Note: the PDK is modified. The flow below ran on IHP SG13G2 with a modified .lib file, in which the cells' delays, pin capacitances and power were randomly rescaled. The results are therefore not those of the original IHP SG13G2. The other PDK files (.lef, .gds, wire RC) are unchanged.

[src/rtl/riscv_fetch_pkg.sv]
// Shared definitions for the fetch unit: FSM encoding, next-PC select codes,
// RV32I major opcodes and the conditional-branch decision.
package riscv_fetch_pkg;

  typedef enum logic [1:0] {
    IDLE  = 2'b00,
    FETCH = 2'b01,
    EXEC  = 2'b10,
    HALT  = 2'b11
  } fetch_state_e;

  // PCS encoding 2'b11 also selects sequential flow.
  localparam logic [1:0] PCS_BRANCH = 2'b00;
  localparam logic [1:0] PCS_JUMP   = 2'b01;
  localparam logic [1:0] PCS_SEQ    = 2'b10;

  localparam logic [6:0] OPC_LOAD   = 7'h03;
  localparam logic [6:0] OPC_OP_IMM = 7'h13;
  localparam logic [6:0] OPC_AUIPC  = 7'h17;
  localparam logic [6:0] OPC_STORE  = 7'h23;
  localparam logic [6:0] OPC_OP     = 7'h33;
  localparam logic [6:0] OPC_LUI    = 7'h37;
  localparam logic [6:0] OPC_BRANCH = 7'h63;
  localparam logic [6:0] OPC_JALR   = 7'h67;
  localparam logic [6:0] OPC_JAL    = 7'h6F;

  // BNE takes on a nonzero difference, BGE on a non-negative one.
  function automatic logic branch_taken(input logic bs, input logic zero, input logic neg);
    return (bs & ~zero) | (~bs & ~neg);
  endfunction

endpackage

[src/rtl/pc_fetch_unit_if.sv]
// Instruction-memory fetch bus between the fetch unit (master) and memory (slave).
interface pc_fetch_unit_if;
  logic [31:0] IMEM_ADDR;
  logic        IMEM_REQ;
  logic        IMEM_ACK;
  logic [31:0] IMEM_RDATA;

  modport master (
    output IMEM_ADDR,
    output IMEM_REQ,
    input  IMEM_ACK,
    input  IMEM_RDATA
  );

  modport slave (
    input  IMEM_ADDR,
    input  IMEM_REQ,
    output IMEM_ACK,
    output IMEM_RDATA
  );
endinterface

[src/rtl/pc_fetch_unit_next_pc_calc.sv]
// Combinational next-PC selection: sequential, jump target or conditional branch.
module next_pc_calc
  import riscv_fetch_pkg::*;
(
  input  logic [31:0] pc_i,
  input  logic [1:0]  pcs_i,
  input  logic        bs_i,
  input  logic        zero_i,
  input  logic        neg_i,
  input  logic [31:0] imm_i,
  input  logic [31:0] alu_result_i,
  output logic [31:0] next_pc_o,
  output logic [31:0] pc_plus4_o
);

  assign pc_plus4_o = pc_i + 32'd4;

  // Jump targets drop bit 0 the way JALR does; bit 1 is left for the misalign check.
  always_comb begin
    next_pc_o = pc_plus4_o;
    case (pcs_i)
      PCS_BRANCH: next_pc_o = branch_taken(bs_i, zero_i, neg_i) ? (pc_i + imm_i) : pc_plus4_o;
      PCS_JUMP:   next_pc_o = alu_result_i & 32'hFFFF_FFFE;
      default:    next_pc_o = pc_plus4_o;
    endcase
  end

endmodule

[src/rtl/pc_fetch_unit.sv]
// Program counter and instruction fetch sequencer: fetches one word, holds it
// for execute, then commits the next PC or halts on a misaligned target.
module pc_fetch_unit
  import riscv_fetch_pkg::*;
#(
  parameter logic [31:0] RESET_PC = 32'h0000_0000
) (
  input  logic               CLK,
  input  logic               RST,
  pc_fetch_unit_if.master    imem,
  input  logic [1:0]         PCS,
  input  logic               BS,
  input  logic               ZERO,
  input  logic               NEG,
  input  logic [31:0]        IMM,
  input  logic [31:0]        ALU_RESULT,
  input  logic               EXEC_DONE,
  output logic [31:0]        INSTR,
  output logic [6:0]         OP_CODE,
  output logic [2:0]         FUNCT_3,
  output logic [6:0]         FUNCT_7,
  output logic               INSTR_VALID,
  output logic [31:0]        PC,
  output logic [31:0]        PC_PLUS4,
  output logic               MISALIGN
);

  fetch_state_e state_q;
  logic [31:0]  pc_q;
  logic [31:0]  pc_d;
  logic [31:0]  instr_q;
  logic         valid_q;
  logic         req_q;
  logic         misalign_q;

  next_pc_calc u_next_pc_calc (
    .pc_i         (pc_q),
    .pcs_i        (PCS),
    .bs_i         (BS),
    .zero_i       (ZERO),
    .neg_i        (NEG),
    .imm_i        (IMM),
    .alu_result_i (ALU_RESULT),
    .next_pc_o    (pc_d),
    .pc_plus4_o   (PC_PLUS4)
  );

  // ACK and EXEC_DONE only act in their own state, so stray pulses are dropped.
  always_ff @(posedge CLK) begin
    if (RST) begin
      state_q    <= IDLE;
      pc_q       <= RESET_PC;
      instr_q    <= '0;
      valid_q    <= 1'b0;
      req_q      <= 1'b0;
      misalign_q <= 1'b0;
    end else begin
      case (state_q)
        IDLE: begin
          state_q <= FETCH;
          req_q   <= 1'b1;
        end
        FETCH: begin
          if (imem.IMEM_ACK) begin
            instr_q <= imem.IMEM_RDATA;
            valid_q <= 1'b1;
            req_q   <= 1'b0;
            state_q <= EXEC;
          end
        end
        EXEC: begin
          if (EXEC_DONE) begin
            valid_q <= 1'b0;
            if (pc_d[1:0] != 2'b00) begin
              misalign_q <= 1'b1;
              state_q    <= HALT;
            end else begin
              pc_q    <= pc_d;
              req_q   <= 1'b1;
              state_q <= FETCH;
            end
          end
        end
        HALT: begin
          req_q   <= 1'b0;
          valid_q <= 1'b0;
        end
        default: state_q <= IDLE;
      endcase
    end
  end

  assign imem.IMEM_ADDR = pc_q;
  assign imem.IMEM_REQ  = req_q;
  assign PC             = pc_q;
  assign INSTR          = instr_q;
  assign OP_CODE        = instr_q[6:0];
  assign FUNCT_3        = instr_q[14:12];
  assign FUNCT_7        = instr_q[31:25];
  assign INSTR_VALID    = valid_q;
  assign MISALIGN       = misalign_q;

endmodule

[src/flat_wrapper.sv]
// flat-port wrapper written by rule: the top's interface ports become plain ports
module pc_fetch_unit_flat import riscv_fetch_pkg::*;
#(
  parameter logic [31:0] RESET_PC = 32'h0000_0000
)
  (CLK, RST, PCS, BS, ZERO, NEG, IMM, ALU_RESULT, EXEC_DONE, INSTR, OP_CODE, FUNCT_3, FUNCT_7, INSTR_VALID, PC, PC_PLUS4, MISALIGN, imem_IMEM_ADDR, imem_IMEM_REQ, imem_IMEM_ACK, imem_IMEM_RDATA);
  pc_fetch_unit_if imem_i ();
  input  logic CLK;
  input  logic RST;
  input  logic [1:0] PCS;
  input  logic BS;
  input  logic ZERO;
  input  logic NEG;
  input  logic [31:0] IMM;
  input  logic [31:0] ALU_RESULT;
  input  logic EXEC_DONE;
  output logic [31:0] INSTR;
  output logic [6:0] OP_CODE;
  output logic [2:0] FUNCT_3;
  output logic [6:0] FUNCT_7;
  output logic INSTR_VALID;
  output logic [31:0] PC;
  output logic [31:0] PC_PLUS4;
  output logic MISALIGN;
  output wire logic [$bits(imem_i.IMEM_ADDR)-1:0] imem_IMEM_ADDR;
  output wire logic [$bits(imem_i.IMEM_REQ)-1:0] imem_IMEM_REQ;
  input wire logic [$bits(imem_i.IMEM_ACK)-1:0] imem_IMEM_ACK;
  input wire logic [$bits(imem_i.IMEM_RDATA)-1:0] imem_IMEM_RDATA;
  assign imem_IMEM_ADDR = imem_i.IMEM_ADDR;
  assign imem_IMEM_REQ = imem_i.IMEM_REQ;
  assign imem_i.IMEM_ACK = imem_IMEM_ACK;
  assign imem_i.IMEM_RDATA = imem_IMEM_RDATA;
  pc_fetch_unit #(.RESET_PC(RESET_PC)) u_core (.CLK(CLK), .RST(RST), .imem(imem_i), .PCS(PCS), .BS(BS), .ZERO(ZERO), .NEG(NEG), .IMM(IMM), .ALU_RESULT(ALU_RESULT), .EXEC_DONE(EXEC_DONE), .INSTR(INSTR), .OP_CODE(OP_CODE), .FUNCT_3(FUNCT_3), .FUNCT_7(FUNCT_7), .INSTR_VALID(INSTR_VALID), .PC(PC), .PC_PLUS4(PC_PLUS4), .MISALIGN(MISALIGN));
endmodule
[config.mk]
export PLATFORM = ihp-sg13g2
export DESIGN_NAME = pc_fetch_unit_flat
export DESIGN_NICKNAME = d
export VERILOG_FILES = /design/src/rtl/riscv_fetch_pkg.sv /design/src/rtl/pc_fetch_unit_if.sv /design/src/rtl/pc_fetch_unit_next_pc_calc.sv /design/src/rtl/pc_fetch_unit.sv /design/src/flat_wrapper.sv
export SDC_FILE = /design/constraint.sdc
export NUM_CORES = 1
export LEC_CHECK = 0
export ABC_AREA = 1
export BUFFER_PORTS_ARGS = -buffer_cell sg13g2_buf_1
export CORE_MARGIN = 30
export CORE_UTILIZATION = 54
export CTS_CLUSTER_DIAMETER = 40
export CTS_CLUSTER_SIZE = 4
export DETAILED_ROUTE_END_ITERATION = 8
export LIB_FILES = /design/modified/sg13g2_stdcell_typ_1p20V_25C.lib
export PLACE_DENSITY = 0.95
export SLEW_MARGIN = 0
export SYNTH_ARGS = -nofsm -noshare
export SYNTH_HDL_FRONTEND = slang
export SYNTH_SLANG_ARGS = --single-unit
[constraint.sdc]
create_clock -name CLK -period 6.3 [get_ports CLK]
set_input_delay 1.26 -clock CLK [delete_from_list [all_inputs] [get_ports CLK]]
set_output_delay 1.26 -clock CLK [all_outputs]
set_load 0.01 [all_outputs]
[ihp-sg13g2_excerpts/config.mk]
# From ihp-sg13g2/config.mk (excerpt)
# A value set with ?= is a default, which the design's own settings replace.
export DONT_USE_CELLS += \
sg13g2_lgcp_1 \
sg13g2_sighold \
sg13g2_slgcp_1 \
sg13g2_dfrbp_2
export IO_PLACER_V ?= Metal2
export IO_PLACER_H ?= Metal3
export MIN_ROUTING_LAYER    ?= Metal2
export MAX_ROUTING_LAYER    ?= Metal5
[ihp-sg13g2_excerpts/tech.lef]
# From ihp-sg13g2/lef/sg13g2_tech.lef (excerpt)
LAYER Metal2
  TYPE ROUTING ;
  DIRECTION VERTICAL ;
  PITCH 0.48 ;
  WIDTH 0.20 ;
END Metal2
LAYER Metal3
  TYPE ROUTING ;
  DIRECTION HORIZONTAL ;
  PITCH 0.42 ;
  WIDTH 0.20 ;
END Metal3
LAYER Metal4
  TYPE ROUTING ;
  DIRECTION VERTICAL ;
  PITCH 0.48 ;
  WIDTH 0.20 ;
END Metal4
LAYER Metal5
  TYPE ROUTING ;
  DIRECTION HORIZONTAL ;
  PITCH 0.42 ;
  WIDTH 0.20 ;
END Metal5
# From ihp-sg13g2/lef/sg13g2_stdcell.lef (excerpt)
SITE CoreSite
  CLASS CORE ;
  SIZE 0.48 BY 3.78 ;
END CoreSite
[ihp-sg13g2_excerpts/setRC.tcl]
# From ihp-sg13g2/setRC.tcl (excerpt)
# kohm/um and pF/um, for estimates until the routed wires are extracted.
set_layer_rc -layer Metal2 -resistance 2.53519E-03 -capacitance 1.69121E-04
set_layer_rc -layer Metal3 -resistance 1.54329E-03 -capacitance 1.82832E-04
set_layer_rc -layer Metal4 -resistance 6.31424E-04 -capacitance 1.66454E-04
set_layer_rc -layer Metal5 -resistance 6.84051E-04 -capacitance 8.57431E-05
set_wire_rc -signal -resistance 2.07259E-03 -capacitance 1.73072E-04
set_wire_rc -clock -resistance 2.48603E-03 -capacitance 1.44812E-04
[ihp-sg13g2_excerpts/modified/cells.lib]
/* modified .lib (not the original values) */
/* An excerpt, not the whole library; the values are the modified ones that the flow read. Cells:
   for some kinds of gate, the type with the most total area after synthesis of the first run. It
   also covers part of the worst setup path after layout of the first run. Some of that path's arcs
   have their delay table, with only the index points near the path's slews and loads. The other
   tables are samples, cut to their first index points. Everything else is left out. */
/* /design/modified/sg13g2_stdcell_typ_1p20V_25C.lib (modified) */
library (sg13g2_stdcell_typ_1p20V_25C) {
  delay_model : table_lookup;
  capacitive_load_unit (1,pf);
  leakage_power_unit : "1pW";
  time_unit : "1ns";
  voltage_unit : "1V";
  input_threshold_pct_fall : 50;
  input_threshold_pct_rise : 50;
  nom_voltage : 1.2;
  output_threshold_pct_fall : 50;
  output_threshold_pct_rise : 50;
  slew_lower_threshold_pct_fall : 20;
  slew_lower_threshold_pct_rise : 20;
  slew_upper_threshold_pct_fall : 80;
  slew_upper_threshold_pct_rise : 80;
  power_lut_template (POWER_7x7ds1) {
    variable_1 : input_transition_time;
    variable_2 : total_output_net_capacitance;
  }
  lu_table_template (TIMING_DELAY_7x7ds1) {
    variable_1 : input_net_transition;
    variable_2 : total_output_net_capacitance;
  }
  power_lut_template (passive_POWER_7x1ds1) {
    variable_1 : input_transition_time;
  }
  cell (sg13g2_a21oi_1) {
    area : 9.072;
    cell_leakage_power : 73.2653;
    pin (Y) {
      direction : "output";
      function : "!((A1*A2)+B1)";
      timing () {
        related_pin : "A1";
        timing_sense : negative_unate;
        timing_type : combinational;
        cell_rise (TIMING_DELAY_7x7ds1) {
          index_1 ("0.0186, 0.0966, 0.174");
          index_2 ("0.001, 0.0234, 0.039");
          values ( \
            "0.03659, 0.139388, 0.209614", \
            "0.0566653, 0.164706, 0.235263", \
            "0.0676545, 0.185993, 0.257447" \
          );
        }
      }
      internal_power () {
        related_pin : "B1";
        rise_power (POWER_7x7ds1) {
          index_1 ("0.0186, 0.0966");
          index_2 ("0.001, 0.0234");
          values ( \
            "0.00163154, 0.00195706", \
            "0.00158829, 0.00177601" \
          );
        }
      }
    }
    pin (A1) {
      direction : "input";
      capacitance : 0.00340573;
      rise_capacitance : 0.00337409;
      fall_capacitance : 0.00343737;
    }
    pin (A2) {
      direction : "input";
      capacitance : 0.00344592;
      rise_capacitance : 0.00349828;
      fall_capacitance : 0.00339357;
    }
    pin (B1) {
      direction : "input";
      capacitance : 0.00325247;
      rise_capacitance : 0.00333214;
      fall_capacitance : 0.0031728;
    }
  }
  cell (sg13g2_and2_1) {
    area : 9.072;
    cell_leakage_power : 111.464;
    pin (X) {
      direction : "output";
      function : "(A*B)";
      timing () {
        related_pin : "A";
        timing_sense : positive_unate;
        timing_type : combinational;
        cell_rise (TIMING_DELAY_7x7ds1) {
          index_1 ("0.0186, 0.0966");
          index_2 ("0.001, 0.0234");
          values ( \
            "0.0490601, 0.0999607", \
            "0.0728805, 0.124501" \
          );
        }
      }
    }
    pin (A) {
      direction : "input";
      capacitance : 0.00350873;
      rise_capacitance : 0.00351123;
      fall_capacitance : 0.00350622;
    }
    pin (B) {
      direction : "input";
      capacitance : 0.00349985;
      rise_capacitance : 0.00357351;
      fall_capacitance : 0.00342618;
    }
  }
  cell (sg13g2_buf_1) {
    area : 7.2576;
    cell_leakage_power : 99.2853;
    pin (X) {
      direction : "output";
      function : "A";
      timing () {
        related_pin : "A";
        timing_sense : positive_unate;
        timing_type : combinational;
        cell_rise (TIMING_DELAY_7x7ds1) {
          index_1 ("0.0186, 0.0966, 0.174");
          index_2 ("0.001, 0.0234");
          values ( \
            "0.0352876, 0.0818736", \
            "0.0589118, 0.105952", \
            "0.0736895, 0.121253" \
          );
        }
      }
    }
    pin (A) {
      direction : "input";
      capacitance : 0.00262553;
      rise_capacitance : 0.00265957;
      fall_capacitance : 0.0025915;
    }
  }
  cell (sg13g2_dfrbpq_1) {
    area : 48.9888;
    cell_leakage_power : 617.724;
    pin (Q) {
      direction : "output";
      function : "IQ";
      timing () {
        related_pin : "CLK";
        timing_sense : non_unate;
        timing_type : rising_edge;
        cell_rise (TIMING_DELAY_7x7ds1) {
          index_1 ("0.0186, 0.0966");
          index_2 ("0.039, 0.0648, 0.108");
          values ( \
            "0.235736, 0.2997, 0.406093", \
            "0.269789, 0.333435, 0.439898" \
          );
        }
      }
    }
    pin (CLK) {
      direction : "input";
      capacitance : 0.00324053;
      rise_capacitance : 0.00347414;
      fall_capacitance : 0.00296797;
      internal_power () {
        rise_power (passive_POWER_7x1ds1) {
          index_1 ("0.0186, 0.0966, 0.174");
          values ( \
            "0.00718042, 0.00692933, 0.00694648" \
          );
        }
      }
    }
    pin (D) {
      direction : "input";
      capacitance : 0.00166096;
      rise_capacitance : 0.00164915;
      fall_capacitance : 0.00167277;
    }
    pin (RESET_B) {
      direction : "input";
      capacitance : 0.00595139;
      rise_capacitance : 0.00596301;
      fall_capacitance : 0.0059417;
    }
    ff (IQ,IQN) {
      clear : "RESET_B'";
      clocked_on : "CLK";
      next_state : "D";
    }
  }
  cell (sg13g2_inv_1) {
    area : 5.4432;
    cell_leakage_power : 45.3623;
    pin (Y) {
      direction : "output";
      function : "!(A)";
      internal_power () {
        related_pin : "A";
        rise_power (POWER_7x7ds1) {
          index_1 ("0.0186, 0.0966, 0.174");
          index_2 ("0.001, 0.0234, 0.039");
          values ( \
            "0.00100212, 0.00128867, 0.00128473", \
            "0.00100183, 0.00112916, 0.00117976", \
            "0.00112292, 0.0010924, 0.00112296" \
          );
        }
      }
    }
    pin (A) {
      direction : "input";
      capacitance : 0.00318287;
      rise_capacitance : 0.00324031;
      fall_capacitance : 0.00312544;
    }
  }
  cell (sg13g2_inv_2) {
    area : 7.2576;
    pin (Y) {
      direction : "output";
      function : "!(A)";
      timing () {
        related_pin : "A";
        timing_sense : negative_unate;
        timing_type : combinational;
        cell_fall (TIMING_DELAY_7x7ds1) {
          index_1 ("0.0186, 0.0966");
          index_2 ("0.001, 0.0468, 0.078");
          values ( \
            "0.0157455, 0.0652169, 0.096602", \
            "0.0311385, 0.106697, 0.141086" \
          );
        }
      }
    }
    pin (A) {
      direction : "input";
      capacitance : 0.00629912;
      rise_capacitance : 0.0064118;
      fall_capacitance : 0.00618642;
    }
  }
  cell (sg13g2_nand2_1) {
    area : 7.2576;
    cell_leakage_power : 80.4331;
    pin (Y) {
      direction : "output";
      function : "!(A*B)";
    }
    pin (A) {
      direction : "input";
      capacitance : 0.00421346;
      rise_capacitance : 0.00427435;
      fall_capacitance : 0.00415256;
    }
    pin (B) {
      direction : "input";
      capacitance : 0.00434806;
      rise_capacitance : 0.0045202;
      fall_capacitance : 0.00417589;
    }
  }
  cell (sg13g2_nand2_2) {
    area : 10.8864;
    pin (Y) {
      direction : "output";
      function : "!(A*B)";
      timing () {
        related_pin : "A";
        timing_sense : negative_unate;
        timing_type : combinational;
        cell_fall (TIMING_DELAY_7x7ds1) {
          index_1 ("0.0186, 0.0966, 0.174, 0.3294");
          index_2 ("0.001, 0.0468, 0.078");
          values ( \
            "0.0233176, 0.107929, 0.163787", \
            "0.0408779, 0.142703, 0.19924", \
            "0.0507859, 0.172908, 0.232914", \
            "0.0641218, 0.22043, 0.290577" \
          );
        }
      }
    }
    pin (A) {
      direction : "input";
      capacitance : 0.00816377;
      rise_capacitance : 0.00829896;
      fall_capacitance : 0.00802858;
    }
    pin (B) {
      direction : "input";
      capacitance : 0.00834117;
      rise_capacitance : 0.00869037;
      fall_capacitance : 0.00799197;
    }
  }
  cell (sg13g2_nor2_1) {
    area : 7.2576;
    cell_leakage_power : 107.801;
    pin (Y) {
      direction : "output";
      function : "!(A+B)";
    }
    pin (A) {
      direction : "input";
      capacitance : 0.0044698;
      rise_capacitance : 0.0044279;
      fall_capacitance : 0.00451169;
    }
    pin (B) {
      direction : "input";
      capacitance : 0.00429102;
      rise_capacitance : 0.00439937;
      fall_capacitance : 0.00418265;
    }
  }
  cell (sg13g2_nor3_2) {
    area : 16.3296;
    pin (Y) {
      direction : "output";
      function : "!(A+B+C)";
      timing () {
        related_pin : "C";
        timing_sense : negative_unate;
        timing_type : combinational;
        cell_rise (TIMING_DELAY_7x7ds1) {
          index_1 ("0.0186, 0.0966, 0.174, 0.3294");
          index_2 ("0.001, 0.0468");
          values ( \
            "0.0425941, 0.233244", \
            "0.0639652, 0.260212", \
            "0.0770878, 0.288372", \
            "0.095117, 0.342983" \
          );
        }
      }
    }
    pin (A) {
      direction : "input";
      capacitance : 0.00846674;
      rise_capacitance : 0.00837005;
      fall_capacitance : 0.00856344;
    }
    pin (B) {
      direction : "input";
      capacitance : 0.00845515;
      rise_capacitance : 0.00845272;
      fall_capacitance : 0.00845756;
    }
    pin (C) {
      direction : "input";
      capacitance : 0.00819062;
      rise_capacitance : 0.00844243;
      fall_capacitance : 0.00793879;
    }
  }
  cell (sg13g2_o21ai_1) {
    area : 9.072;
    cell_leakage_power : 138.038;
    pin (Y) {
      direction : "output";
      function : "!((A1+A2)*B1)";
      timing () {
        related_pin : "A1";
        timing_sense : negative_unate;
        timing_type : combinational;
        cell_rise (TIMING_DELAY_7x7ds1) {
          index_1 ("0.0186, 0.0966");
          index_2 ("0.001, 0.0234, 0.039");
          values ( \
            "0.0634994, 0.212446, 0.314435", \
            "0.0905809, 0.24323, 0.345488" \
          );
        }
      }
    }
    pin (A1) {
      direction : "input";
      capacitance : 0.00418072;
      rise_capacitance : 0.00429558;
      fall_capacitance : 0.00406586;
    }
    pin (A2) {
      direction : "input";
      capacitance : 0.00414234;
      rise_capacitance : 0.00437415;
      fall_capacitance : 0.00391054;
    }
    pin (B1) {
      direction : "input";
      capacitance : 0.00397994;
      rise_capacitance : 0.00409153;
      fall_capacitance : 0.00386835;
    }
  }
  cell (sg13g2_or2_1) {
    area : 9.072;
    cell_leakage_power : 87.3202;
    pin (X) {
      direction : "output";
      function : "(A+B)";
      timing () {
        related_pin : "A";
        timing_sense : positive_unate;
        timing_type : combinational;
        cell_rise (TIMING_DELAY_7x7ds1) {
          index_1 ("0.0186, 0.0966");
          index_2 ("0.001, 0.0234");
          values ( \
            "0.0360747, 0.0782982", \
            "0.0598595, 0.102418" \
          );
        }
      }
    }
    pin (A) {
      direction : "input";
      capacitance : 0.00271563;
      rise_capacitance : 0.00270523;
      fall_capacitance : 0.00272601;
    }
    pin (B) {
      direction : "input";
      capacitance : 0.00252683;
      rise_capacitance : 0.00258386;
      fall_capacitance : 0.0024698;
    }
  }
  cell (sg13g2_tiehi) {
    area : 7.2576;
    cell_leakage_power : 51.6788;
    pin (L_HI) {
      direction : "output";
      function : "1";
    }
  }
  cell (sg13g2_xnor2_1) {
    area : 14.5152;
    cell_leakage_power : 157.761;
    pin (Y) {
      direction : "output";
      function : "!(A^B)";
      timing () {
        related_pin : "B";
        timing_sense : non_unate;
        timing_type : combinational;
        cell_rise (TIMING_DELAY_7x7ds1) {
          index_1 ("0.0186, 0.0966, 0.174");
          index_2 ("0.001, 0.0234, 0.039");
          values ( \
            "0.037712, 0.144168, 0.216186", \
            "0.0603513, 0.172978, 0.245229", \
            "0.0745497, 0.200398, 0.273423" \
          );
        }
      }
    }
    pin (A) {
      direction : "input";
      capacitance : 0.00820781;
      rise_capacitance : 0.00825627;
      fall_capacitance : 0.00815936;
    }
    pin (B) {
      direction : "input";
      capacitance : 0.00742893;
      rise_capacitance : 0.00746003;
      fall_capacitance : 0.00739783;
    }
  }
}
# results with the modified .lib
Yosys cells after proc, flatten, opt, wreduce, memory -nomap -nowiden

Cells that the tools add are included.

Input bits: 105
Flip-flop bits (word level): 69
Logic and storage cells: 46
Output and inout bits: 148

Multiplexer cells: 13
Bitwise operators: 7
Add/sub/neg operators: 2
Eq/ne operators: 7
Reductions and logical operators: 11

Operators by type and width:

| cell                                           | number |
|---|---|
| case mux 32 bit (2 select lines)               | 1 |
| adder 32 x 3 -> 32 bit (second input constant) | 1 |
| adder 32 bit                                   | 1 |
| two-way mux 32 bit                             | 1 |
| AND reduction 3 bit                            | 5 |
| two-way mux 2 bit                              | 3 |
| != test 2 bit (second input constant)          | 3 |
| case mux 2 bit (3 select lines)                | 1 |
| nonzero test 3 bit                             | 2 |
| two-way mux 1 bit                              | 5 |
| == test 2 x 1 -> 1 bit (second input constant) | 2 |
| == test 2 bit (second input constant)          | 2 |
| logical NOT 2 bit                              | 2 |
| NOT 1 bit                                      | 4 |
| case mux 1 bit (4 select lines)                | 1 |
| case mux 1 bit (3 select lines)                | 1 |
| AND 1 bit                                      | 2 |
| AND reduction 2 bit                            | 1 |
| nonzero test 2 bit                             | 1 |
| bitwise OR 1 bit                               | 1 |

Depth between registers and ports, before layout

Gate-level depths: netlist of the first run.

Depth after elaboration: 9
Mapped depth: 28

Cells and area by module

Synthesis of the first run repeated with hierarchy kept, for this count alone.

Cell total of the unflattened synthesis: 820
Area total of the unflattened synthesis: 9767.5 µm²

Modules (own cells, without submodules):

| module        | seq. area each (µm²) | instances | area an instance (µm²) | cells an instance |
|---|---|---|---|---|
| pc_fetch_unit | 3380.2               | 1         | 5706.3                 | 355 |
| next_pc_calc  | 0.0                  | 1         | 4061.2                 | 465 |

Worst setup path before layout of the first run

No wires, ideal clock.

Path type: reg-to-output
From: register u_core.pc_q[3] (netlist: u_core.PC[3])
To: output PC_PLUS4[31]
Slack: 2533 ps
Cell stages (with the launch flop): 27
Path buffers: 0
Required time: 5040 ps
Arrival: 2507 ps
Cells stage by stage: dfrbpq_1 > nand2_2 > nor2_2 > inv_2 > nor3_2 > nand2_2 > nor2_2 > nand2_2 > nor2_2 > nand2_2 > nor2_2 > nand2_2 > nor2_2 > nand2_2 > nor2_2 > nand2_2 > nor2_2 > nand2_2 > nor2_2 > nand3_1 > nor2_2 > nand3_1 > nor3_2 > nand2_2 > nor2b_2 > nand2_2 > xnor2_1

Cells in the longest elaborated chain, start to end: 1

RTL lines:

| item                   | line                             | text |
|---|---|---|
| start, declared        | pc_fetch_unit.sv:29              | `logic [31:0] pc_q;` |
| start signal, assigned | pc_fetch_unit.sv:78              | `pc_q <= pc_d;` |
| adder 32 x 3 -> 32 bit | pc_fetch_unit_next_pc_calc.sv:16 | `assign pc_plus4_o = pc_i + 32'd4;` |
| end, declared          | flat_wrapper.sv:23               | `output logic [31:0] PC_PLUS4;` |

Every way passes these cells.

Worst setup path after layout of the first run

Same ends and word-level chain as after synthesis.

The excerpt's cells in the synthesized netlist of the first run

Instances and area:

| cell                          | number | area of all instances (µm²) |
|---|---|---|
| dfrbpq_1                      | 69     | 3380.2 |
| a21oi_1                       | 101    | 916.3 |
| inv_1                         | 131    | 713.1 |
| nor2_1                        | 91     | 660.4 |
| o21ai_1                       | 70     | 635.0 |
| buf_1                         | 84     | 609.6 |
| xnor2_1                       | 26     | 377.4 |
| nand2_1                       | 24     | 174.2 |
| and2_1                        | 14     | 127.0 |
| or2_1                         | 13     | 117.9 |
| nand2_2                       | 10     | 108.9 |
| nor3_2                        | 2      | 32.7 |
| inv_2                         | 1      | 7.3 |
| tiehi                         | 1      | 7.3 |
| types not in the excerpt (13) | 119    | 1478.6 |
| total                         | 756    | 9345.9 |

Cell delays on the worst setup path of the routed design of the first run

Extracted parasitics: loads include the wires, and delays are computed at the effective capacitance, not at the whole load.

Path type: reg-to-output
Clock arrival at the launching flip-flop: 0.2370 ns

Arcs:

| cell             | timing arc | transitions  | input wire delay (ns) | slew at the input (ns) | load (pF) | cell delay (ns) |
|---|---|---|---|---|---|---|
| dfrbpq_1         | CLK to Q   | rise to rise | 0.0000                | 0.0241                 | 0.0436    | 0.2490 |
| nand2_2          | B to Y     | rise to fall | 0.0010                | 0.1616                 | 0.0225    | 0.1078 |
| nor2_2           | B to Y     | fall to rise | 0.0004                | 0.0833                 | 0.0172    | 0.0969 |
| inv_2            | A to Y     | rise to fall | 0.0002                | 0.0865                 | 0.0137    | 0.0491 |
| nor3_2           | C to Y     | fall to rise | 0.0001                | 0.0341                 | 0.0207    | 0.1291 |
| nand2_2          | A to Y     | rise to fall | 0.0002                | 0.1487                 | 0.0176    | 0.0892 |
| nor2_2           | B to Y     | fall to rise | 0.0002                | 0.0688                 | 0.0218    | 0.1062 |
| nand2_2          | A to Y     | rise to fall | 0.0004                | 0.1016                 | 0.0191    | 0.0822 |
| nor2_2           | B to Y     | fall to rise | 0.0002                | 0.0660                 | 0.0182    | 0.0938 |
| nand2_2          | A to Y     | rise to fall | 0.0001                | 0.0878                 | 0.0175    | 0.0748 |
| nor2_2           | B to Y     | fall to rise | 0.0001                | 0.0671                 | 0.0173    | 0.0916 |
| nand2_2          | A to Y     | rise to fall | 0.0001                | 0.0850                 | 0.0199    | 0.0790 |
| [... 4 more ...] | --         | --           | --                    | --                     | --        | -- |
| nor2_2           | B to Y     | fall to rise | 0.0002                | 0.0612                 | 0.0182    | 0.0922 |
| nand2_2          | A to Y     | rise to fall | 0.0002                | 0.0874                 | 0.0166    | 0.0729 |
| nor2_2           | B to Y     | fall to rise | 0.0001                | 0.0582                 | 0.0197    | 0.0958 |
| nand3_1          | A to Y     | rise to fall | 0.0002                | 0.0926                 | 0.0189    | 0.1559 |
| nor2_2           | B to Y     | fall to rise | 0.0002                | 0.1528                 | 0.0185    | 0.1225 |
| nand3_1          | A to Y     | rise to fall | 0.0001                | 0.1038                 | 0.0309    | 0.2227 |
| nor3_2           | C to Y     | fall to rise | 0.0004                | 0.2271                 | 0.0240    | 0.1953 |
| nand2_2          | A to Y     | rise to fall | 0.0004                | 0.1856                 | 0.0206    | 0.1050 |
| nor2b_2          | A to Y     | fall to rise | 0.0002                | 0.0818                 | 0.0224    | 0.1073 |
| nand2_2          | A to Y     | rise to fall | 0.0002                | 0.1048                 | 0.0120    | 0.0668 |
| xnor2_1          | B to Y     | fall to rise | 0.0002                | 0.0518                 | 0.0089    | 0.0858 |
| buf_1            | A to X     | rise to rise | 0.0001                | 0.0849                 | 0.0135    | 0.0815 |

Arrival: 3.2344 ns
Required time: 5.0400 ns
Slack: 1.8056 ns

# results with the modified .lib
==> implementation parameters, run 1 <==
Parameter                              Value

Worst setup path
  CP most frequent cell ... nand2_2
  WP data required ... between 5 and 6 ns
  Kind of start point of the critical path ... register
  Largest fanout on the critical path ... 7
  Category of the worst setup path capture point ... primary output
  Arrival time of the worst setup path ... 3.23 ns
  Worst Setup Path Type ... register to primary output
  Maximum cell stage delay along the critical path ... 0.25 ns
  Highest-delay cell along the critical path ... dfrbpq_1

STA
  Fin crit share ... 71.3%
  Relative slew slack ... 89.8%
  Max-fanout violation count ... 1
  Setup ws final ... approximately 1.8 ns
  Setup total negative slack ... 0 ns
  Timing-limited maximum frequency ... 222 MHz
  Minimum clock period after layout ... around 4.5 ns
  Transition at the pin with the smallest max-transition slack ... 0.255 ns
  Number of endpoints failing setup at the final stage ... 0
  Setup repair after global routing missed its margin ... no
  Worst setup skew after layout ... 0.00260 ns
  Final Hold Viols ... 0
  Final count of pins violating max slew ... 0

Global routing
  Vias in the first global route ... 5662
  Most Crowded Layer GR ... Metal2
  Largest net degree at the start of global routing ... 17
  Global-route track usage on Metal2 ... a little under a quarter
  Metal3 global-route usage ... 16.0%
  Metal4 Resource Use GR ... 0%
  Grt ovf ... 0
  Number of antenna violations at the first check in global routing ... 0
  First-pass GRT wire length ... 39700 um
  Global Route Usage Sum ... 9.70%

Detailed routing
  Vias post-DR ... 5774
  Count of routing violations after the opening detailed-route iteration ... 424
  Post-DR vias/cell ... about 5.4
  Detailed-routing iteration count for the pre-antenna-repair pass ... 4
  Remaining antenna violation count after routing ... 0
  Total Wirelength ... 27000 um
  DRC violation count after routing ... 0
  Wirelength per Cell ... ~25 um

Clocking
  Latest clock arrival within the worst-skew pair ... 0.24 ns
  Post-CTS Setup Inserts ... 0
  Level count of the clock H-tree ... 4
  TritonCTS clock tree ... built
  Number of buffers created by CTS ... 17
  Gates resized, CTS repair ... 0
  Number of clock sinks ... 69
  Bufs on Longest Clock Path ... 2
  Root buf cell ... buf_4
  Clk pin slew, worst setup/hold paths ... 0.02 ns
  Hold bufs inserted after CTS ... 0

Final layout
  Net count, final ... 1157
  Fraction of layout instances using a drive strength above 1 ... 3.77%
  Area growth from synthesis to final layout ... 26.3%
  Antenna cells ... 0
  Final non-filler cell total ... 1061
  Most frequent standard cell in the layout excluding fill and tap cells ... buf_1
  Top library cells by usage in the layout, fill and taps aside ... 293 x buf_1, 142 x inv_1, 101 x a21oi_1

Synthesis
  Synthesized flop and latch total ... 69
  Share of the yosys chip area belonging to registers ... 36.2%
  Yosys top cell area share ... 36.2%
  Mean instance size in the synthesized netlist ... 12.4 sq um
  Gate count of the mapped netlist ... between 700 and 800
  Post-Syn Area ... 0.00935 sq mm
  Cell accounting for the most synthesized area ... dfrbpq_1
  Top cells by area in the synthesized netlist ... dfrbpq_1 36%, a21oi_1 9.8%, a221oi_1 8.4%
  Unique masters post-synth ... 27
  Yosys Warn Count ... 1

Run status
  Violations in the final reports ... fanout limit
  Status ... finished with violations

Hold path
  Worst min path class ... register to register

Pwr
  Combinational share of power ... ~29%
  LEAKAGE ... about 340 nW
  Switching share of power ... 38.2%
  Power dissipated by switching net loads ... 0.000434 W
  PD cells ... roughly 96 mW/mm^2
  Power Internal ... 0.000703 W
  Worst IR Drop VDD ... ~2.2 mV
  Power share of the clock group ... between 20% and 30%
  Fraction of power consumed by sequential logic ... 44.7%
  Pwr Total ... 0.00114 W

Floorplanning
  Top-Level Pins ... around 250
  Core region area ... 0.0168 sq mm
  Area of the die ... 0.0367 sq mm
  Die width ... 192 um
  Standard-cell row count ... 34
  Well tap count ... 0
  Effective utilization at floorplan ... 55.5%
  Die Y-Extent ... 192 um

Placement
  Setup Slack @ Placement ... between 2 and 2.5 ns
  Global placer's final weighted congestion ... between 0.6 and 0.7
  Number of cells in the design after placement ... 1033
  Count of input and output buffers ... 251
  Half-perimeter wire length after placement ... 23300 um

Run
  Number of maximum-capacitance constraint violations ... 0
## Yosys cell counts (all sizes together)
library cell    n
inv           132
a21oi         101
nor2          100
buf            84
o21ai          70
dfrbpq         69
a221oi         54
nand2          34
xnor2          26
and2           14
or2            13
nand3          12
nor3           10
nand2b          8
xor2            7
nor2b           6
a21o            4
or3             4
a22oi           3
nand3b          3
nor4            1
tiehi           1
## layout make-up
type | count | area [sq um]
flip-flops and latches | 69 | 3380
inverters | 132 | 720
clock inverters | 11 | 59.9
fillers | 856 | 5030
multi-input cells | 470 | 4630
repair buffers | 293 | 2130
tie cells | 69 | 501
clock buffers | 17 | 392
## state kept, by name, summed over array words and instances (netlist names)
signal,count
u_core.state_q,2
u_core.imem.IMEM_REQ,1
u_core.INSTR_VALID,1
u_core.INSTR,32
u_core.PC,32
u_core.MISALIGN,1
## power by group through the flow
stage,Combinational (W),Sequential [W],Clock [W]
CTS,0.000332,0.000508,0.000305
finish,0.000331,0.000508,0.000299
global route,0.000371,0.000515,0.000322
detailed placement,0.000329,0.000511,0
global placement,0.000320,0.000507,0
floorplan,0.000196,0.000513,0
## layer usage
metal | wire [um] | vias to the layer above
Metal1 | - | 3047
Metal2 | 13300 | 2545
Metal3 | 12700 | 180
Metal4 | 979 | 2
Metal5 | 11 | -
## worst paths after layout
check / start / to / slack (ns) / cells after the start
setup / recovery: u_core.PC[3] / PC_PLUS4[31] / 1.81 / 27
hold / removal: u_core.MISALIGN / u_core.MISALIGN / 0.25 / 2
setup reg to reg: u_core.PC[3] / u_core.PC[31] / 3.08 / 28
hold reg to reg: u_core.MISALIGN / u_core.MISALIGN / 0.25 / 2
## per-stage QoR
| stage | cell area [sq um] | utilization (%) | hold WS, ns |
|---|---|---|---|
| after detailed placement | 11400 | 67.4 | 0.255 |
| after global routing | 11800 | 70.1 | 0.279 |
| after floorplan | 9840 | - | 0.261 |
| final | 11800 | 70.1 | 0.254 |
| after CTS | 11800 | 70.1 | 0.261 |
| after global placement | 11400 | 67.4 | 0.249 |
## critical path, delay by kind of cell (launching register included)
kind	cells	cell delay (ns)
xor gates and xnor gates	1	0.09
and+or+nand+nor	24	2.53
DFF	1	0.25
buffers and inverters	2	0.13
## cell families (layout without fill, tap and decap cells)
family	Yosys count	in the layout	synth area share, %
xor+xnor	33	33	5.13
flops	69	69	36.2
compound gates	232	232	25.9
other cells	1	69	0.0777
buf+inv	216	453	14.2
simple gates	205	205	18.5
Power figures use the tool's default switching activity.
==> inputs of run 2 (changes only) <==
--- a/config.mk
+++ b/config.mk
@@ -8,12 +8,12 @@
 export ABC_AREA = 1
 export BUFFER_PORTS_ARGS = -buffer_cell sg13g2_buf_1
 export CORE_MARGIN = 30
-export CORE_UTILIZATION = 54
+export CORE_UTILIZATION = 50
 export CTS_CLUSTER_DIAMETER = 40
 export CTS_CLUSTER_SIZE = 4
 export DETAILED_ROUTE_END_ITERATION = 8
 export LIB_FILES = /design/modified/sg13g2_stdcell_typ_1p20V_25C.lib
-export PLACE_DENSITY = 0.95
+export PLACE_DENSITY = 0.93
 export SLEW_MARGIN = 0
 export SYNTH_ARGS = -nofsm -noshare
 export SYNTH_HDL_FRONTEND = slang
==> constraint.sdc (replaced) <==
create_clock -name CLK -period 4.5 [get_ports CLK]
set_input_delay 0.9 -clock CLK [delete_from_list [all_inputs] [get_ports CLK]]
set_output_delay 0.9 -clock CLK [all_outputs]
set_load 0.01 [all_outputs]
# results with the modified .lib
==> run 2 against run 1 <==
Compared with the run above:
- the run still ends with fanout limit unresolved
- wire length down 0.14%
- critical path depth unchanged
- sequential power grew 40%
- largest cell class unchanged
- worst hold slack improved by 0.0054 ns
==> implementation parameters, run 2 (synthesis results as in run 1) <==
Parameter                              Value

Run
  Number of maximum-capacitance constraint violations ... 0

Detailed routing
  DRC violation count after routing ... 0
  Vias post-DR ... 5750
  Total Wirelength ... around 27000 um
  Wirelength per Cell ... around 25 um
  Post-DR vias/cell ... 5.43
  Count of routing violations after the opening detailed-route iteration ... approximately 440
  Remaining antenna violation count after routing ... 0
  Detailed-routing iteration count for the pre-antenna-repair pass ... 5

Global routing
  Vias in the first global route ... about 5500
  Grt ovf ... 0
  Number of antenna violations at the first check in global routing ... 0
  Global Route Usage Sum ... 9.09%
  First-pass GRT wire length ... just under 40000 um
  Largest net degree at the start of global routing ... 17

Worst setup path
  Reg2reg end ... u_core.PC[31]
  Arrival time of the worst setup path ... ~3.2 ns
  FF-to-FF path depth ... 28
  Largest fanout on the critical path ... 7
  Worst Setup Path Type ... register to primary output
  Worst flop-to-flop path startpoint ... u_core.PC[2]
  Category of the worst setup path capture point ... primary output
  WP data required ... 3.60 ns
  Slack of the worst reg-to-reg path ... roughly 1.4 ns
  Kind of start point of the critical path ... register

Placement
  Placed standard-cell area ... 0.0113 sq mm
  Count of input and output buffers ... 251
  Half-perimeter wire length after placement ... 23500 um
  Global placer's final weighted congestion ... 0.625
  Setup Slack @ Placement ... 0.685 ns

Pwr
  Pwr Total ... between 0.0015 and 0.002 W
  Power Internal ... 0.000984 W
  PD cells ... about 130 mW/mm^2
  Fraction of power consumed by sequential logic ... between 40% and 50%
  Power share of the clock group ... between 20% and 30%
  Worst IR Drop VDD ... approximately 1.8 mV
  Switching share of power ... 37.9%
  Combinational share of power ... 29.3%
  LEAKAGE ... roughly 430 nW
  Power dissipated by switching net loads ... roughly 0.0006 W

STA
  Setup total negative slack ... 0 ns
  Final count of pins violating max slew ... 0
  Transition at the pin with the smallest max-transition slack ... around 0.25 ns
  Minimum clock period after layout ... 4.06 ns
  Timing-limited maximum frequency ... 246 MHz
  Number of endpoints failing setup at the final stage ... 0
  Worst setup skew after layout ... 0.00420 ns
  Final Hold Viols ... 0
  Max-fanout violation count ... 1
  Fin crit share ... around 90%
  Relative slew slack ... 89.9%
  Setup ws final ... 0.438 ns
  Setup repair after global routing missed its margin ... no

Floorplanning
  Well tap count ... 0
  Die Y-Extent ... 197 um
  Die width ... 197 um
  Core region area ... between 0.015 and 0.02 sq mm
  Area of the die ... 0.0387 sq mm
  Effective utilization at floorplan ... between 50 and 60%
  Standard-cell row count ... 36
  Top-Level Pins ... 253

Final layout
  Area growth from synthesis to final layout ... 26.2%
  Top library cells by usage in the layout, fill and taps aside ... 291 x buf_1, 142 x inv_1, 101 x a21oi_1
  Final core occ ... between 60 and 70%
  Most frequent standard cell in the layout excluding fill and tap cells ... buf_1
  Net count, final ... about 1200
  FILL cells ... ~1000
  Antenna cells ... 0
  Fraction of layout instances using a drive strength above 1 ... roughly 3.8%
  Final standard cell area without fillers ... around 0.012 sq mm

Clocking
  TritonCTS clock tree ... built
  Root buf cell ... buf_4
  Number of clock sinks ... 69
  Number of buffers created by CTS ... 17
  Post-CTS Setup Inserts ... 0
  Bufs on Longest Clock Path ... 2
  Latest clock arrival within the worst-skew pair ... 0.24 ns
  Level count of the clock H-tree ... 4
  Hold bufs inserted after CTS ... 0
  Gates resized, CTS repair ... 0
  Clk pin slew, worst setup/hold paths ... around 0.020 ns

Hold path
  Worst Hold End ... u_core.imem.IMEM_REQ
  Worst min path class ... register to register
  Cell count of the worst hold path ... 2
  Startpoint of the most critical hold path ... u_core.imem.IMEM_REQ

Run status
  Status ... finished with violations
  Violations in the final reports ... fanout limit
[run 2: cell count changes in the layout (fill, tap and decap cells not counted), sizes merged]
| cell | before | now |
|---|---|---|
| buf | 310 | 308 |
[run 2: power by group through the flow]
stage                     clock network (W)  logic (W)  registers (W)
after floorplan                           0   0.000274       0.000718
after CTS                          0.000422   0.000465       0.000712
after global routing               0.000448   0.000517       0.000723
after detailed placement                  0   0.000463       0.000716
final                              0.000410   0.000464       0.000712
after global placement                    0   0.000449       0.000710
[run 2: worst max path at each step]
stage	startpoint	to	slack, ns
after global routing	u_core.PC[2]	PC_PLUS4[31]	0.16
final	u_core.PC[2]	PC_PLUS4[31]	0.44
after floorplan	u_core.PC[3]	PC_PLUS4[31]	1.09
after CTS	u_core.PC[2]	PC_PLUS4[31]	0.41
after global placement	u_core.PC[3]	PC_PLUS4[31]	0.73
after detailed placement	u_core.PC[3]	PC_PLUS4[31]	0.68
[run 2: stage by stage]
stage | hold WS [ns] | cells
after floorplan | 0.261 | 824
after global placement | 0.249 | 1031
after detailed placement | 0.260 | 1031
after CTS | 0.265 | 1059
after global routing | 0.282 | 1059
final | 0.260 | 1059
[run 2: final cells by class]
cell class,instances,area [sq um],share of cell area (%)
tie,69,501,4.25
multi-input combinational,470,4630,39.2
clock buffer,17,392,3.32
inverter,132,720,6.11
clock inverter,11,59.9,0.508
sequential,69,3380,28.7
timing repair buffer,291,2110,17.9
[run 2: critical path: stages, from the launching register on]
cell      delay [ns]
dfrbpq_1        0.24
nand2_2         0.10
nor2_2          0.10
inv_2           0.05
nor3_2          0.13
nand2_2         0.09
nor2_2          0.10
nand2_2         0.08
nor2_2          0.09
nand2_2         0.08
nor2_2          0.09
nand2_2         0.08
nor2_2          0.10
nand2_2         0.08
nor2_2          0.09
nand2_2         0.08
nor2_2          0.09
nand2_2         0.07
nor2_2          0.10
nand3_1         0.15
nor2_2          0.13
nand3_1         0.22
nor3_2          0.18
nand2_2         0.10
nor2b_2         0.09
nand2_2         0.05
xnor2_1         0.09
buf_1           0.07
[run 2: routing by layer]
layer	GRT usage, %	vias up	wire length, um
Metal4	0.125	0	862
Metal3	15.0	177	12700
Metal2	21.9	2534	13400
Metal1	-	3039	-
Metal5	0	-	0
==> inputs of run 3 (changes only) <==
==> constraint.sdc (replaced) <==
create_clock -name CLK -period 4.15 [get_ports CLK]
set_input_delay 0.83 -clock CLK [delete_from_list [all_inputs] [get_ports CLK]]
set_output_delay 0.83 -clock CLK [all_outputs]
set_load 0.01 [all_outputs]
# results with the modified .lib
==> run 3 against run 2 <==
Compared with the run above:
- the run still ends with fanout limit unresolved
- sequential share of layout area about the same
- power rose by 8.8%
- die area is the same
- non-clock buffer count grew 2
- sequential power grew 8.3%
- largest cell class unchanged
- via count is 0.26% lower
- clock power increased by 10%
- utilization up 0.14 points
- highest routed layer is now Metal5
- largest power group unchanged
==> implementation parameters, run 3 (synthesis results as in run 1) <==
Parameter                              Value

Detailed routing
  Highest metal used ... Metal5
  Sum of Metal3 wire segment lengths after detailed routing ... 12700 um
  Vias post-DR ... approximately 5700
  DRC violation count after routing ... 0
  Post-DR vias/cell ... 5.41
  Wire length on Metal2 ... 13400 um
  Routed length on Metal4 ... 1010 um
  Wirelength per Cell ... between 20 and 30 um
  Detailed-routing iteration count for the pre-antenna-repair pass ... 5
  Remaining antenna violation count after routing ... 0
  Count of routing violations after the opening detailed-route iteration ... 496
  Total Wirelength ... about 27000 um

Global routing
  Grt ovf ... 0
  Vias in the first global route ... 5619
  Number of antenna violations at the first check in global routing ... 0
  Global Route Usage Sum ... about 9%
  First-pass GRT wire length ... 40100 um
  Largest net degree at the start of global routing ... 17

Pwr
  Fraction of power consumed by sequential logic ... 44.6%
  Power Internal ... about 0.0011 W
  LEAKAGE ... 429 nW
  Worst IR Drop VDD ... ~2.5 mV
  Combinational share of power ... 29.2%
  PD cells ... 146 mW/mm^2
  Power share of the clock group ... 26.2%
  Switching share of power ... 38.1%
  Power dissipated by switching net loads ... 0.000658 W

Final layout
  Top library cells by usage in the layout, fill and taps aside ... 292 x buf_1, 142 x inv_1, 101 x a21oi_1
  Most frequent standard cell in the layout excluding fill and tap cells ... buf_1
  Final core occ ... 63.7%
  FF/Latch Area ... roughly 0.0034 sq mm
  Final standard cell area without fillers ... 0.0118 sq mm
  Antenna cells ... 0
  Net count, final ... about 1200
  Multi-input gate area ... 0.00463 sq mm
  Final non-filler cell total ... 1061
  Fraction of layout instances using a drive strength above 1 ... just over 4%
  FILL cells ... 1010
  Area growth from synthesis to final layout ... 26.5%

STA
  Minimum clock period after layout ... between 3 and 4 ns
  Fin crit share ... 93.6%
  Setup repair after global routing missed its margin ... no
  Final count of pins violating max slew ... 0
  Hold WS ... 0.265 ns
  Number of endpoints failing setup at the final stage ... 0
  Relative slew slack ... 90.1%
  Worst setup skew after layout ... 0.00671 ns
  Max-fanout violation count ... 1
  Timing-limited maximum frequency ... 257 MHz
  Final Hold Viols ... 0
  Setup total negative slack ... 0 ns
  Transition at the pin with the smallest max-transition slack ... 0.248 ns

Worst setup path
  Critical Path Sink ... PC_PLUS4[31]
  Critical path's top delay family ... simple AND/OR/NAND/NOR gates
  Arrival time of the worst setup path ... a little over 3 ns
  FF-to-FF path depth ... 29
  Highest-delay cell along the critical path ... dfrbpq_1
  Buffer and inverter count on the worst path ... 4
  Worst Setup Path Type ... register to primary output
  Slack of the worst reg-to-reg path ... 1.12 ns
  WP data required ... 3.32 ns
  Crit. path cell count ... 28
  Largest fanout on the critical path ... 6
  Reg2reg end ... u_core.PC[31]
  Worst flop-to-flop path startpoint ... u_core.PC[4]
  Maximum cell stage delay along the critical path ... 0.23 ns
  Launching instance or port of the critical path ... u_core.PC[4]
  Category of the worst setup path capture point ... primary output
  Kind of start point of the critical path ... register

Clocking
  Root buf cell ... buf_4
  Number of buffers created by CTS ... 17
  TritonCTS clock tree ... built
  Clk pin slew, worst setup/hold paths ... roughly 0.03 ns
  Number of clock sinks ... roughly 70
  Level count of the clock H-tree ... 4
  Latest clock arrival within the worst-skew pair ... 0.24 ns
  Bufs on Longest Clock Path ... 2

Run status
  Violations in the final reports ... fanout limit
  Status ... finished with violations

Placement
  Half-perimeter wire length after placement ... 23300 um
  Placed standard-cell area ... 0.0113 sq mm
  Global placer's final weighted congestion ... about 0.63
  Count of input and output buffers ... 251
  Number of cells in the design after placement ... just over 1000

Hold path
  Cell count of the worst hold path ... 2
  Worst min path class ... register to register

Floorplanning
  Standard-cell row count ... 36
  Die Y-Extent ... 197 um
  Effective utilization at floorplan ... between 50% and 60%
  Die width ... 197 um
  Well tap count ... 0
  Area of the die ... 0.0387 sq mm
  Core region area ... between 0.015 and 0.02 sq mm
  Top-Level Pins ... 253

Run
  Number of maximum-capacitance constraint violations ... 0
[run 3: cell count changes in the layout (fill, tap and decap cells not counted)]
cell      before  now
buf_1        291  292
dfrbpq_1      69   67
buf_4          1    2
dfrbpq_2       0    2
[run 3: tightest hold or removal path: cells and delay by family (launching register included)]
family | cells | cell delay, ns
AOI/OAI and AO/OA | 1 | 0.05
buffers and inverters | 1 | 0.03
DFF | 1 | 0.15
[run 3: worst min path at each step]
stage                         start              endpoint  slack [ns]
2_1_floorplan       u_core.MISALIGN       u_core.MISALIGN        0.26
3_3_place_gp        u_core.MISALIGN       u_core.MISALIGN        0.25
3_5_place_dp   u_core.imem.IMEM_REQ  u_core.imem.IMEM_REQ        0.26
4_1_cts        u_core.imem.IMEM_REQ  u_core.imem.IMEM_REQ        0.27
5_1_grt        u_core.imem.IMEM_REQ  u_core.imem.IMEM_REQ        0.29
6_report            u_core.MISALIGN       u_core.MISALIGN        0.26
[run 3: layout make-up]
cell class	instances	area share, %
multi-input cells	470	39.2
repair buffers	293	18.1
clock inverters	11	0.507
clock buffers	17	3.32
tie cells	69	4.24
inverters	132	6.09
flip-flops and latches	69	28.6
[run 3: power by group through the flow]
stage | sequential (W) | clock [W] | combinational [W]
6_report | 0.000771 | 0.000452 | 0.000504
4_1_cts | 0.000771 | 0.000462 | 0.000505
3_5_place_dp | 0.000774 | 0 | 0.000500
3_3_place_gp | 0.000770 | 0 | 0.000487
2_1_floorplan | 0.000779 | 0 | 0.000297
5_1_grt | 0.000784 | 0.000489 | 0.000560
[run 3: metrics by stage]
stage	total power (W)	setup slack (ns)
3_3_place_gp	0.00126	0.453
2_1_floorplan	0.00108	0.813
6_report	0.00173	0.265
5_1_grt	0.00183	0.0178
4_1_cts	0.00174	0.113
3_5_place_dp	0.00127	0.376
[run 3: per-layer routing]
metal | vias up | track usage [%]
Metal5 | - | 0
Metal4 | 4 | 0.307
Metal3 | 155 | 15.1
Metal2 | 2518 | 22.3
Metal1 | 3058 | -
[run 3: repair_timing]
action,4_1_cts,5_1_grt
setup buffers,0,2
setup endpoints to repair,0,2
hold buffers,0,0
gates resized for setup,0,2
